--- config.mk ---
export PLATFORM = asap7
export DESIGN_NAME = mac_sequencer
export DESIGN_NICKNAME = d
export VERILOG_FILES = /design/src/rtl/mac_sequencer.sv
export SDC_FILE = /design/constraint.sdc
export NUM_CORES = 1
export LEC_CHECK = 0
export BUFFER_PORTS_ARGS = -buffer_cell BUFx2_ASAP7_75t_R
export CAP_MARGIN = 5
export CORE_UTILIZATION = 40
export CORNER = TC
export DETAILED_ROUTE_END_ITERATION = 16
export PLACE_DENSITY = 0.61
export SLEW_MARGIN = 20
export SYNTH_ARGS = -nofsm -noshare
export SYNTH_HDL_FRONTEND = slang
export SYNTH_SLANG_ARGS = --single-unit
--- constraint.sdc ---
# times in ps, capacitances in fF
create_clock -name clk -period 275 [get_ports clk]
set_input_delay 41.25 -clock clk [delete_from_list [all_inputs] [get_ports clk]]
set_output_delay 41.25 -clock clk [all_outputs]
set_load 10 [all_outputs]
--- src/rtl/mac_sequencer.sv ---
// mac_sequencer
// Sequences operand pairs from a valid/ready source into an external
// multiply-accumulator and returns one dot product per row of a job.
// A job is `rows` dot products, each built from `len` operand pairs. Before
// every row the accumulator is cleared with a one-cycle `retro` strobe.
//
// Ports
//   clk        : clock, all logic on the rising edge
//   rst        : synchronous reset, active low
//   start      : one-cycle job request, honoured only while idle
//   len, rows  : pairs per dot product / dot products per job (latched on start)
//   in_valid   : source presents an operand pair
//   in_a, in_b : operand pair
//   in_ready   : pair accepted this cycle (only while running a row)
//   A, B       : registered operands to the accumulator
//   enable     : registered accumulate strobe
//   retro      : registered accumulator-clear strobe
//   acc        : accumulator value
//   res_valid  : res_data holds a finished dot product
//   res_data   : captured dot product (accumulator value, modulo 2^DW)
//   res_ready  : sink consumes the result
//   busy       : high in every state except idle
//   done       : one-cycle pulse after the last result of a job is consumed
module mac_sequencer #(
  parameter int DW = 8,
  parameter int LW = 4
) (
  input  logic          clk,
  input  logic          rst,
  input  logic          start,
  input  logic [LW-1:0] len,
  input  logic [LW-1:0] rows,
  input  logic          in_valid,
  input  logic [DW-1:0] in_a,
  input  logic [DW-1:0] in_b,
  output logic          in_ready,
  output logic [DW-1:0] A,
  output logic [DW-1:0] B,
  output logic          enable,
  output logic          retro,
  input  logic [DW-1:0] acc,
  output logic          res_valid,
  output logic [DW-1:0] res_data,
  input  logic          res_ready,
  output logic          busy,
  output logic          done
);

  typedef enum logic [2:0] {
    IDLE,
    CLEAR,
    RUN,
    FLUSH,
    RESULT
  } state_t;

  localparam logic [LW-1:0] ONE = LW'(1);

  state_t        state, state_nx;
  logic [LW-1:0] len_q, len_nx;
  logic [LW-1:0] rows_q, rows_nx;
  logic [LW-1:0] elem_cnt, elem_nx;
  logic [LW-1:0] row_cnt, row_nx;
  logic          flush_cnt, flush_nx;
  logic [DW-1:0] a_nx, b_nx;
  logic          enable_nx, retro_nx;
  logic          res_valid_nx;
  logic [DW-1:0] res_data_nx;
  logic          done_nx;

  assign in_ready = (state == RUN);
  assign busy     = (state != IDLE);

  always_ff @(posedge clk) begin
    if (!rst) begin
      state     <= IDLE;
      len_q     <= '0;
      rows_q    <= '0;
      elem_cnt  <= '0;
      row_cnt   <= '0;
      flush_cnt <= 1'b0;
      A         <= '0;
      B         <= '0;
      enable    <= 1'b0;
      retro     <= 1'b0;
      res_valid <= 1'b0;
      res_data  <= '0;
      done      <= 1'b0;
    end else begin
      state     <= state_nx;
      len_q     <= len_nx;
      rows_q    <= rows_nx;
      elem_cnt  <= elem_nx;
      row_cnt   <= row_nx;
      flush_cnt <= flush_nx;
      A         <= a_nx;
      B         <= b_nx;
      enable    <= enable_nx;
      retro     <= retro_nx;
      res_valid <= res_valid_nx;
      res_data  <= res_data_nx;
      done      <= done_nx;
    end
  end

  // retro and enable are registered, so they are raised on the transition
  // into the state in which they must be visible: retro is high exactly
  // during the CLEAR cycle, enable during the cycle after a handshake.
  always_comb begin
    state_nx     = state;
    len_nx       = len_q;
    rows_nx      = rows_q;
    elem_nx      = elem_cnt;
    row_nx       = row_cnt;
    flush_nx     = flush_cnt;
    a_nx         = A;
    b_nx         = B;
    enable_nx    = 1'b0;
    retro_nx     = 1'b0;
    res_valid_nx = res_valid;
    res_data_nx  = res_data;
    done_nx      = 1'b0;

    unique case (state)
      IDLE: begin
        if (start && (len != '0) && (rows != '0)) begin
          len_nx   = len;
          rows_nx  = rows;
          elem_nx  = '0;
          row_nx   = '0;
          retro_nx = 1'b1;
          state_nx = CLEAR;
        end
      end

      CLEAR: begin
        state_nx = RUN;
      end

      RUN: begin
        if (in_valid) begin
          a_nx      = in_a;
          b_nx      = in_b;
          enable_nx = 1'b1;
          elem_nx   = elem_cnt + ONE;
          if (elem_cnt == len_q - ONE) begin
            flush_nx = 1'b0;
            state_nx = FLUSH;
          end
        end
      end

      // First FLUSH cycle: the final enable is in flight. Second cycle: acc
      // already contains the final product, so it is safe to capture.
      FLUSH: begin
        flush_nx = 1'b1;
        if (flush_cnt) begin
          res_data_nx  = acc;
          res_valid_nx = 1'b1;
          state_nx     = RESULT;
        end
      end

      RESULT: begin
        if (res_ready) begin
          res_valid_nx = 1'b0;
          row_nx       = row_cnt + ONE;
          if (row_cnt == rows_q - ONE) begin
            done_nx  = 1'b1;
            state_nx = IDLE;
          end else begin
            elem_nx  = '0;
            retro_nx = 1'b1;
            state_nx = CLEAR;
          end
        end
      end

      default: begin
        state_nx = IDLE;
      end
    endcase
  end

endmodule

==> results, run 1 <==
- The largest stage delay on the critical path is 70 ps.
- The die area is 126 sq um.
- The count of nets after finishing is 381.
- The H-tree generated during clock tree synthesis spans 2 levels.
- The clock-pin transition on the worst setup and hold timing paths is 48 ps.
- The via-per-instance ratio is 6.15.
- The global router's overall resource usage is 6.67%.
- The effective utilization at floorplan is 41.6%.
- At the pin with the least slew margin, the transition time is 103 ps.
- The origin of the critical flop-to-flop path is state[1]$_SDFFE_PN0P_.
- The hold path startpoint is in_a[5].
- The congestion estimate from routability-driven global placement came to 0.521.
- The count of buffers added on input and output ports is 66.
- Counting flops with an async set or reset pin after synthesis yields a share of 0%.
- The post-synthesis net count is 300.
- The via count of the first global-routing pass is 2549.
- Clock tree synthesis selected as its root buffer the cell BUFx2_ASAP7_75t_R.
- The number of sinks handled by clock tree synthesis is 48.
- In the final layout, the share of cells above drive strength 1 is 52.8%.
- The worst supply voltage drop on vdd is 0.00428 V.
- The max-cap violation count is 0.
- The netlist uses 26 different library cells.
- The worst hold endpoint is A[5]$_SDFFE_PN0P_.
- In this run the critical register-to-register path is captured at elem_cnt[3]$_SDFFE_PN0P_.
- In the finished design, the share of the clock period the worst path needs comes to 97.7%.
- For this run, the detailed router's first-pass iteration total came to 2.
- For this block, the initial DRC count from the detailed router was 31.
- For this run, design rule violations remaining after detail routing come to 0.
- The multi-input combinational cells in the finished layout cover a total of 17.1 sq um.
- The maximum number of pins on one net before global-route repair is 32.
- The area growth from synthesis to layout is 26.5%.
- Of all nets on the critical path, the largest fanout is 5.
- The die boundary height is 11.2 um.
- The most numerous cell in the Yosys netlist is DFFHQNx1_ASAP7_75t_R.
- In this run the remaining antenna-violating nets after routing total 0.
- The count of placed standard cells in the final layout, fillers left out is 411.
- Ranked by total cell area, the synthesized netlist is headed by DFFHQNx1_ASAP7_75t_R, OA211x2_ASAP7_75t_R, INVx1_ASAP7_75t_R.
- The leftover overflow at the end of global routing is 0.
- The total power is 751 uW.
- The share of the synthesized area in the top cell type is 41.1%.
- Traced cell by cell, the critical path runs through BUFx3 -> BUFx6f -> NAND2x1 -> OR3x1 -> AND4x1 -> OAI21x1 -> AO21x1 -> AO32x1.
- Setup repair after global routing could not meet its margin everywhere.
- The die outline width is 11.2 um.
- Clock tree synthesis inserted a total of 5 buffers.
- The standard-cell row count is 33.
- Counting tap cells, the placed design contains a total of 398 instances.
- Sorting the synthesized cells by how often they occur yields DFFHQNx1_ASAP7_75t_R, INVx1_ASAP7_75t_R, OA211x2_ASAP7_75t_R.
- The routed layout has 2527 vias.
- For the worst setup path, the data required time is 335 ps.
- The post-synthesis instance area is 34.0 sq um.
- Hold is met by 5.76 ps.
- The global-route wire length before repair is 1080 um.
- The number of endpoints with negative hold slack in the final report came to 0.
- The setup check on the worst reg-to-reg path leaves a slack of 6 ps.
- For this design the static power due to leakage is 0.0430 uW.
- A synthesized cell averages 0.129 sq um.
- For this design, the slowest cell found on the critical path is DFFHQNx2_ASAP7_75t_R.
- The CTS tree is done.
- The post-synthesis register bit count is 48.
- OpenSTA, run right after detailed placement, puts the worst setup slack at 10.3 ps.
- The arrival time at the worst endpoint is 329 ps.
- The post-cts hold buffer count is 0.
- Based on the critical path, the design can be clocked at up to 3.72 GHz.
- The wire length reported by the detailed router is 659 um.
- Summed over all nets, the half-perimeter wirelength after detailed placement is 488 um.
- Among all flip-flop cells after synthesis, the most frequent one is DFFHQNx1_ASAP7_75t_R.
- The count of pins on the block boundary is 67.
- The type of origin of the critical path is a register.
- The category of the critical setup timing path is register to register.
- After layout, the worst setup slack is 6.41 ps.
- The number of warnings printed during yosys synthesis is 1.
- The final max-slew violation count is 0.
- The final critical path time including I/O delays and setup is 269 ps.
- Dividing the detail-routed wire length by the instance count gives 1.60 um.
- The clock latency on the worst-skew pair is 58 ps.
- The kind of capture point of the worst setup path is a register.
- The length in cells of the worst reg-to-reg path is 8.
- The final design area excluding fillers is 43.1 sq um.
- Sequential elements use 41.1% of the synthesized area.
- The number of antenna cells inserted is 0.
- In this run the power density over the cells is 17400 nW/um^2.
- The maximum buffer depth of the clock tree is 2.
- After technology mapping, the gate count stands at 263.
- Once placement finished, the instance area stood at 41.2 sq um.
- The largest total area in the synthesized netlist belongs to DFFHQNx1_ASAP7_75t_R.
- The flow ran to the end, and the final reports show no timing, DRC or antenna violations.
- In this run the tightest slew margin relative to its limit is 67.9%.
- The layout filler cell count is 458.
- The count of final setup violators is 0.
- In this run the standard cell core region covers 81.8 sq um.
- The register area is 14.0 sq um.
- The worst hold path cell count is 2.
- The worst hold path belongs to the class input pin to register.
- The post-route clock skew is 6.20 ps.
==> registers in the layout, indices dropped and copies added (netlist names) <==
| register | count |
|---|---|
| rows_q | 4 |
| row_cnt | 4 |
| done | 1 |
| res_data | 8 |
| flush_cnt | 1 |
| A | 8 |
| elem_cnt | 4 |
| state | 3 |
| retro | 1 |
| res_valid | 1 |
| enable | 1 |
| B | 8 |
| len_q | 4 |
==> routing by layer <==
layer,wire (um),track usage (%),vias to the layer above,part of all wire [%]
M7,0,0,-,0
M1,-,-,1047,-
M3,297,13.0,125,45
M5,42,2.65,0,6.4
M2,264,13.9,1309,40
M4,55,3.03,46,8.3
M6,0,0,0,0
==> cells in the final DEF, fill, tap and decap left out, drive strengths merged <==
master / Yosys / routed
BUF: 13 / 94
DFFHQN: 48 / 48
INV: 42 / 43
OA211: 37 / 37
AO21: 18 / 18
NAND2: 17 / 17
OR2: 17 / 17
AND3: 13 / 13
AND2: 11 / 11
XNOR2: 10 / 10
OR3: 8 / 8
AND4: 6 / 6
NOR2: 4 / 4
NAND3: 3 / 3
OA21: 3 / 3
OR4: 2 / 2
XOR2: 2 / 2
AO211: 2 / 2
OAI21: 2 / 2
AO32: 2 / 2
AO31: 1 / 1
AOI211: 1 / 1
AOI21: 1 / 1
==> critical path, delay by kind of cell (launching register included) <==
kind | cells | cell delay, ps
compound gates | 3 | 75
buf+inv | 2 | 45
flops | 1 | 70
simple gates | 3 | 78
==> report_power, final <==
part / total [uW] / switching [uW] / internal [uW]
Clock: 142 / 70.4 / 71.3
Sequential: 267 / 15.2 / 251
Combinational: 342 / 176 / 166
==> area by class of cell <==
cell class,instances,area share (%)
multi-input cells,160,39.7
flip-flops and latches,48,32.5
repair buffers,87,16.5
well taps,66,4.47
inverters,42,4.33
clock buffers,7,2.34
clock inverters,1,0.169
==> kinds of logic (layout without fill, tap and decap cells) <==
kind of cell / Yosys count / count (layout) / share of synthesized area, %
compound gates: 67 / 67 / 22.5
xor+xnor: 12 / 12 / 5.65
buf+inv: 55 / 137 / 8.91
simple gates: 81 / 81 / 21.8
flops: 48 / 48 / 41.1
==> stage by stage <==
step	utilization [%]	TNS [ps]
2_1_floorplan	-	0
3_3_place_gp	50.4	0
3_5_place_dp	50.4	0
4_1_cts	52.4	0
5_1_grt	52.6	-1.65
6_report	52.6	0
==> worst max-delay path by stage <==
stage                                startpoint                       end  slack (ps)  cells past startpoint
after detailed placement  state[1]$_SDFFE_PN0P_   row_cnt[2]$_SDFFE_PN0P_          10                      6
final                     state[1]$_SDFFE_PN0P_  elem_cnt[3]$_SDFFE_PN0P_           6                      8
after global placement    state[1]$_SDFFE_PN0P_   row_cnt[2]$_SDFFE_PN0P_          14                      6
after CTS                 state[1]$_SDFFE_PN0P_                      busy         0.6                      4
after global routing      state[1]$_SDFFE_PN0P_  elem_cnt[1]$_SDFFE_PN0P_        -0.9                      8
after floorplan           state[2]$_SDFFE_PN0P_    flush_cnt$_SDFFE_PN0P_           6                      6
==> repair_timing <==
| item | in CTS | in global routing |
|---|---|---|
| endpoints found under the hold margin | 0 | 0 |
| setup endpoints to repair | 2 | 5 |
| setup buffers | 5 | 0 |
| resized for setup | 1 | 6 |
| pin swaps | 0 | 1 |
Note: power is estimated with default switching activity, not from simulation.
==> inputs of run 2 (changes only) <==
PLACE_DENSITY = not set   (was 0.61)
PLACE_DENSITY_LB_ADDON = 0.1   (was not set)
RECOVER_POWER = 50   (was not set)
==> results, run 2 (same netlist as run 1, synthesis figures left out) <==
- The flow ran to the end, and the final reports show no timing, DRC or antenna violations.
- The register share of total power is 36.2%.
- Counting along the longest clock path gives a buffer depth of 2.
- The number of detailed-routing iterations run before antenna repair is 2.
- The CTS tree is done.
- The final worst slack is 6.85 ps.
- Buffers inserted during clock tree synthesis total 5.
- The net switching power is 257 uW.
- The category of the critical setup timing path is register to register.
- The kind of capture point of the worst setup path is a register.
- The most frequent standard cell in the layout excluding fill and tap cells is BUFx2_ASAP7_75t_R.
- The post-cts hold buffer count is 0.
- At the worst endpoint, the required time is 333 ps.
- In the final layout, flip-flops and latches occupy 14.0 sq um.
- The clock net in this run drives a total of 48 sinks.
- In the layout the commonest cells are BUFx2_ASAP7_75t_R, DFFHQNx1_ASAP7_75t_R, INVx1_ASAP7_75t_R.
- Between clock sinks in the finished design, the worst skew comes to 4.97 ps.
- STA classifies the critical path startpoint as a register.
- Wires add up to 660 um.
- The number of antenna-violating nets in the routed design is 0.
- In this run the static leakage power is 0.0419 uW.
- Dividing the detail-routed via count by the number of cells gives 6.22.
- The clock network accounts for 18.6% of the total power.
- The number of endpoints with negative hold slack in the final report was 0.
- The final critical path time including I/O delays and setup is 268 ps.
- For the pin with the worst max-slew slack, the measured transition is 97.9 ps.
- The die covers 126 sq um.
- For this configuration, the core starts out at a cell density of 41.6%.
- The design draws 738 uW.
- The largest registers in the layout are A (8), B (8), res_data (8).
- The count of nets after finishing is 380.
- The first global-routing pass estimated 1080 um of wire.
- The worst slew margin relative to its limit is 69.4%.
- The total number of vias is 2546.
- Across the run, the number of max-cap violations was 0.
- The final setup TNS is 0 ps.
- In this run the clock root is driven by a BUFx2_ASAP7_75t_R.
- The post-synthesis to final-layout area growth is 25.1%.
- The layout filler cell count is 467.
- The internal cell power is 481 uW.
- Across the VDD grid, the largest voltage drop is 0.00429 V.
- During placement, the flow inserted port buffers numbering 66.
- The final worst-path cycle share is 97.5%.
- In this run the vertical extent of the chip is 11.2 um.
- Pin placement for this block handled 67 I/O pins.
- The detailed router's first-iteration violation count is 35.
- The final cell utilization of the core is 52.0%.
- The final estimated routing congestion in global placement is 0.524.
- The worst hold path cell count is 2.
- Cells with a size suffix above 1 make up 52.5% of the layout.
- The proportion of total power due to net switching is 34.8%.
- Setup violations remaining at the end of the flow were counted as 0.
- The number of cells on the worst reg-to-reg path is 8.
- STA puts the critical path data arrival time at 326 ps.
- The worst register-to-register path has a setup slack of 7 ps.
- The global router's overall resource usage is 6.61%.
- The via count of the first global-routing pass is 2592.
- The number of H-tree levels is 2.
- The worst hold path belongs to the class input pin to register.
- Setup repair after global routing left no endpoint under its margin.
- The hold path startpoint is in_a[2].
- The routed length per placed instance is 1.61 um.
- In this run the horizontal extent of the chip is 11.2 um.
- In this run the power density over the cells is 17300 nW/um^2.
- The number of antenna cells inserted is 0.
- The floorplan has 33 rows.
- In this run the critical register-to-register path is captured at elem_cnt[1]$_SDFFE_PN0P_.
- The origin of the critical flop-to-flop path is state[1]$_SDFFE_PN0P_.
- The post-detailed-placement half-perimeter wirelength is 482 um.
- The clock-pin transition on the worst setup and hold timing paths is 45 ps.
- Combinational cells account for 45.2% of the total power.
- The floorplan core area is 81.8 sq um.
- The upper clock frequency limit is 3.73 GHz.
- Prior to clock tree synthesis, the placed netlist has a worst setup slack of 10.9 ps.
- The worst hold endpoint is A[2]$_SDFFE_PN0P_.
- For this run, design rule violations remaining after detail routing come to 0.
- The clock latency on the worst-skew pair is 57 ps.
- The final max-slew violation count is 0.
- Summing all multi-input logic gate instances after layout gives 17.0 sq um.
- Along the worst path, the maximum fanout reaches 5.
- The leftover overflow at the end of global routing is 0.
- The maximum number of pins on one net before global-route repair is 31.
## run 2: changes by cell type in the layout (fill, tap and decap cells not counted), sizes merged
cell and delta:
BUF -1, INV -1
## run 2: repair_timing
| action | CTS | global route |
|---|---|---|
| resized for setup | 1 | 3 |
| pin swaps | 0 | 1 |
| setup buffers | 4 | 0 |
| setup endpoints to repair | 2 | 4 |
## run 2: final cells by class
cell class                      instances  share of cell area, %
Inverter                               42                   4.38
Timing Repair Buffer                   86                   15.8
Multi-Input combinational cell        160                   40.0
Tap cell                               66                   4.52
Clock buffer                            7                   2.36
Sequential cell                        48                   32.9
## run 2: power groups by stage
stage	sequential, uW	clock [uW]	combinational [uW]
floorplan	276	0	273
global placement	282	0	323
detailed placement	282	0	322
CTS	267	140	335
global route	269	144	348
finish	267	137	333
## run 2: metal layers
| metal | routed length, um | GRT usage, % | vias up |
|---|---|---|---|
| M7 | 0 | 0 | - |
| M3 | 304 | 12.7 | 126 |
| M4 | 50 | 2.81 | 47 |
| M5 | 41 | 2.75 | 0 |
| M6 | 0 | 0 | 0 |
| M1 | - | - | 1044 |
| M2 | 264 | 14.2 | 1329 |
## run 2: critical path, cell delays in order, from the launching register on
cell and delay, ps:
DFFHQNx2_ASAP7_75t_R 69, BUFx3_ASAP7_75t_R 27, BUFx3_ASAP7_75t_R 21, NAND2x1_ASAP7_75t_R 13, OR3x1_ASAP7_75t_R 26, AND4x1_ASAP7_75t_R 37, OAI21x1_ASAP7_75t_R 20, AO21x1_ASAP7_75t_R 25
AO32x1_ASAP7_75t_R 31
## run 2: worst max path at each step
| stage | startpoint | endpoint | slack [ps] | cells after the start |
|---|---|---|---|---|
| after floorplan | state[2]$_SDFFE_PN0P_ | flush_cnt$_SDFFE_PN0P_ | 6 | 6 |
| after global placement | state[1]$_SDFFE_PN0P_ | row_cnt[2]$_SDFFE_PN0P_ | 15 | 6 |
| after detailed placement | state[1]$_SDFFE_PN0P_ | row_cnt[2]$_SDFFE_PN0P_ | 11 | 6 |
| after CTS | state[1]$_SDFFE_PN0P_ | busy | 1 | 4 |
| after global routing | state[1]$_SDFFE_PN0P_ | elem_cnt[1]$_SDFFE_PN0P_ | 0.3 | 8 |
| final | state[1]$_SDFFE_PN0P_ | elem_cnt[1]$_SDFFE_PN0P_ | 7 | 8 |
## run 2: through the flow
| step | hold slack (ps) | cells | cell area (sq um) |
|---|---|---|---|
| global placement | 59.4 | 398 | 41.2 |
| CTS | 6.08 | 409 | 42.6 |
| floorplan | 56.4 | 263 | 34.0 |
| global route | 3.81 | 409 | 42.6 |
| detailed placement | 59.5 | 398 | 41.2 |
| finish | 7.64 | 409 | 42.6 |
==> inputs of run 3 (changes only) <==
CELL_PAD_IN_SITES_DETAIL_PLACEMENT = 1   (was not set)
CELL_PAD_IN_SITES_GLOBAL_PLACEMENT = 2   (was not set)
CORE_UTILIZATION = 34   (was 40)
==> results, run 3 (same netlist as run 1, synthesis figures left out) <==
- The flow ran to the end, and the final reports show no timing, DRC or antenna violations.
- The clock root buffer is BUFx2_ASAP7_75t_R.
- The detail route stage leaves a number of antenna-violating nets equal to 0.
- At the pin with the least slew margin, the transition time is 121 ps.
- The number of detailed-routing iterations run before antenna repair is 2.
- Internal power comes to 483 uW.
- The most frequent standard cell in the layout excluding fill and tap cells is BUFx2_ASAP7_75t_R.
- The kind of capture point of the worst setup path is a register.
- The detailed router's first-iteration violation count is 42.
- The register share of total power is 35.9%.
- The global-route wire length before repair is 1170 um.
- After detailed routing, the average wire length per cell comes to 1.71 um.
- Once the floorplan was initialized, standard cells occupied 35.3% of the core.
- After global routing the overflow that remains totals 0.
- The final max-slew violation count is 0.
- The standard-cell row count is 36.
- Clock tree synthesis found a total of 48 sinks.
- After detailed routing, the total wire length is 717 um.
- The cell area power density is 17200 nW/um^2.
- Hold repair after CTS inserted 0 buffers.
- The final estimated routing congestion in global placement is 0.497.
- Net switching is 35.1% of the power.
- After clock tree synthesis, the clock-pin slew on the worst setup and hold paths is 45 ps.
- The via count of the first global-routing pass is 2576.
- 0 antenna diodes ended up in the layout.
- CTS built an H-tree with a depth of 2.
- The floorplan step defined a die boundary enclosing 144 sq um.
- In this run the tightest slew margin relative to its limit is 62.1%.
- The longest clock path from root to sink contains 2 buffers.
- The count of pins on the block boundary is 67.
- The clock latency on the worst-skew pair is 58 ps.
- The upper clock frequency limit is 3.77 GHz.
- The worst hold path was traced through 2 stages.
- The global router's overall resource usage is 6.16%.
- The number of buffers inserted during clock tree synthesis is 5.
- The part of the total power dissipated in combinational logic is 46.2%.
- The worst supply voltage drop on vdd is 0.00348 V.
- The tightest hold margin is 6.78 ps.
- The post-synthesis to final-layout area growth is 27.3%.
- The worst min-delay path class is input pin to register.
- In this run the most used layer during global routing was M2.
- In the global route stage, M4 resource usage came out at 2.23%.
- The final setup TNS is 0 ps.
- In the routed design, unresolved DRC markers number 0.
- The post-detailed-placement half-perimeter wirelength is 521 um.
- STA classifies the critical path startpoint as a register.
- The number of endpoints with negative hold slack in the final report came to 0.
- The die boundary height is 12.0 um.
- For this run, the post-layout net count is 383.
- The ratio of cells with drive above 1 in the final layout is 53.0%.
- The max-cap violation count is 0.
- The final route contains 2530 vias.
- Of all nets on the critical path, the largest fanout is 4.
- The largest registers in the layout are A (8), B (8), res_data (8).
- The leakage dissipation is 0.0432 uW.
- The M3 global-route usage is 11.4%.
- The final critical path time including I/O delays and setup is 265 ps.
- In the layout the commonest cells are BUFx2_ASAP7_75t_R, DFFHQNx1_ASAP7_75t_R, INVx1_ASAP7_75t_R.
- Setup violations remaining at the end of the flow were counted as 0.
- The length in cells of the worst reg-to-reg path is 8.
- The region available for standard cell placement spans 96.6 sq um.
- The arrival time at the worst endpoint is 325 ps.
- The worst setup path is of the register to register kind.
- The final worst-path cycle share is 96.5%.
- The data required time of the critical path is 334 ps.
- The proportion of power drawn by the clock network is 17.9%.
- Using the TritonRoute via totals, the vias-per-cell ratio works out to 6.04.
- The die outline width is 12.0 um.
- The filler cells instantiated in the layout total 655.
- The clock arrives with 4.94 ps of skew.
- The maximum number of pins on one net before global-route repair is 36.
- Setup repair after global routing left no endpoint under its margin.
- For this design the total switching power over the nets is 261 uW.
- Port buffering added 66 buffers.
- The CTS tree is done.
- Global routing consumed, on the M2 layer, 13.9% of the routing resources.
run 3: metrics by stage:
step | worst slack [ps] | instances | instance area, sq um | util [%] | power [uW]
floorplan | 6.18 | 263 | 34.0 | - | 549
global placement | 15.5 | 401 | 41.2 | 42.6 | 598
detailed placement | 13.4 | 401 | 41.2 | 42.6 | 598
CTS | 1.05 | 416 | 43.0 | 44.5 | 740
global route | 0.0800 | 419 | 43.3 | 44.9 | 770
finish | 9.59 | 419 | 43.3 | 44.9 | 744
run 3: worst paths after layout:
path | startpoint | end | slack [ps]
hold / removal | acc[1] | res_data[1]$_SDFFE_PN0P_ | 7
hold reg to reg | res_valid$_SDFFE_PN0P_ | res_valid$_SDFFE_PN0P_ | 57
setup / recovery | state[1]$_SDFFE_PN0P_ | elem_cnt[3]$_SDFFE_PN0P_ | 10
setup reg to reg | state[1]$_SDFFE_PN0P_ | elem_cnt[3]$_SDFFE_PN0P_ | 10
run 3: layer usage:
layer,part of all wire (%),wire (um)
M2,43,305
M3,45,325
M4,6.4,46
M5,5.6,40
M6,0,0
M7,0,0
run 3: layout make-up:
| cell class | instances | area, sq um | area share [%] |
|---|---|---|---|
| inverter | 42 | 1.87 | 4.31 |
| clock buffer | 8 | 0.991 | 2.29 |
| sequential | 48 | 14.0 | 32.3 |
| multi-input combinational | 160 | 17.3 | 39.8 |
| timing repair buffer | 89 | 7.13 | 16.4 |
| tap | 72 | 2.10 | 4.84 |
run 3: power groups by stage:
stage	Sequential, uW	Clock [uW]	Combinational (uW)
final	267	133	344
after global routing	269	143	358
after CTS	267	137	336
after detailed placement	279	0	319
after global placement	279	0	319
after floorplan	276	0	273
run 3: worst max-delay path, cell delays in order, from the launching register on:
cell and delay, ps:
DFFHQNx1_ASAP7_75t_R 62, BUFx3_ASAP7_75t_R 27, AND3x4_ASAP7_75t_R 31, INVx3_ASAP7_75t_R 9
AO31x2_ASAP7_75t_R 29, AND4x1_ASAP7_75t_R 34, OAI21x1_ASAP7_75t_R 19, AO21x1_ASAP7_75t_R 25
AO32x1_ASAP7_75t_R 30
run 3: timing repair:
| item | 4_1_cts | 5_1_grt |
|---|---|---|
| gates resized for setup | 4 | 5 |
| setup buffers | 7 | 3 |
| endpoints found under the setup margin | 1 | 4 |
| pin swaps | 0 | 1 |
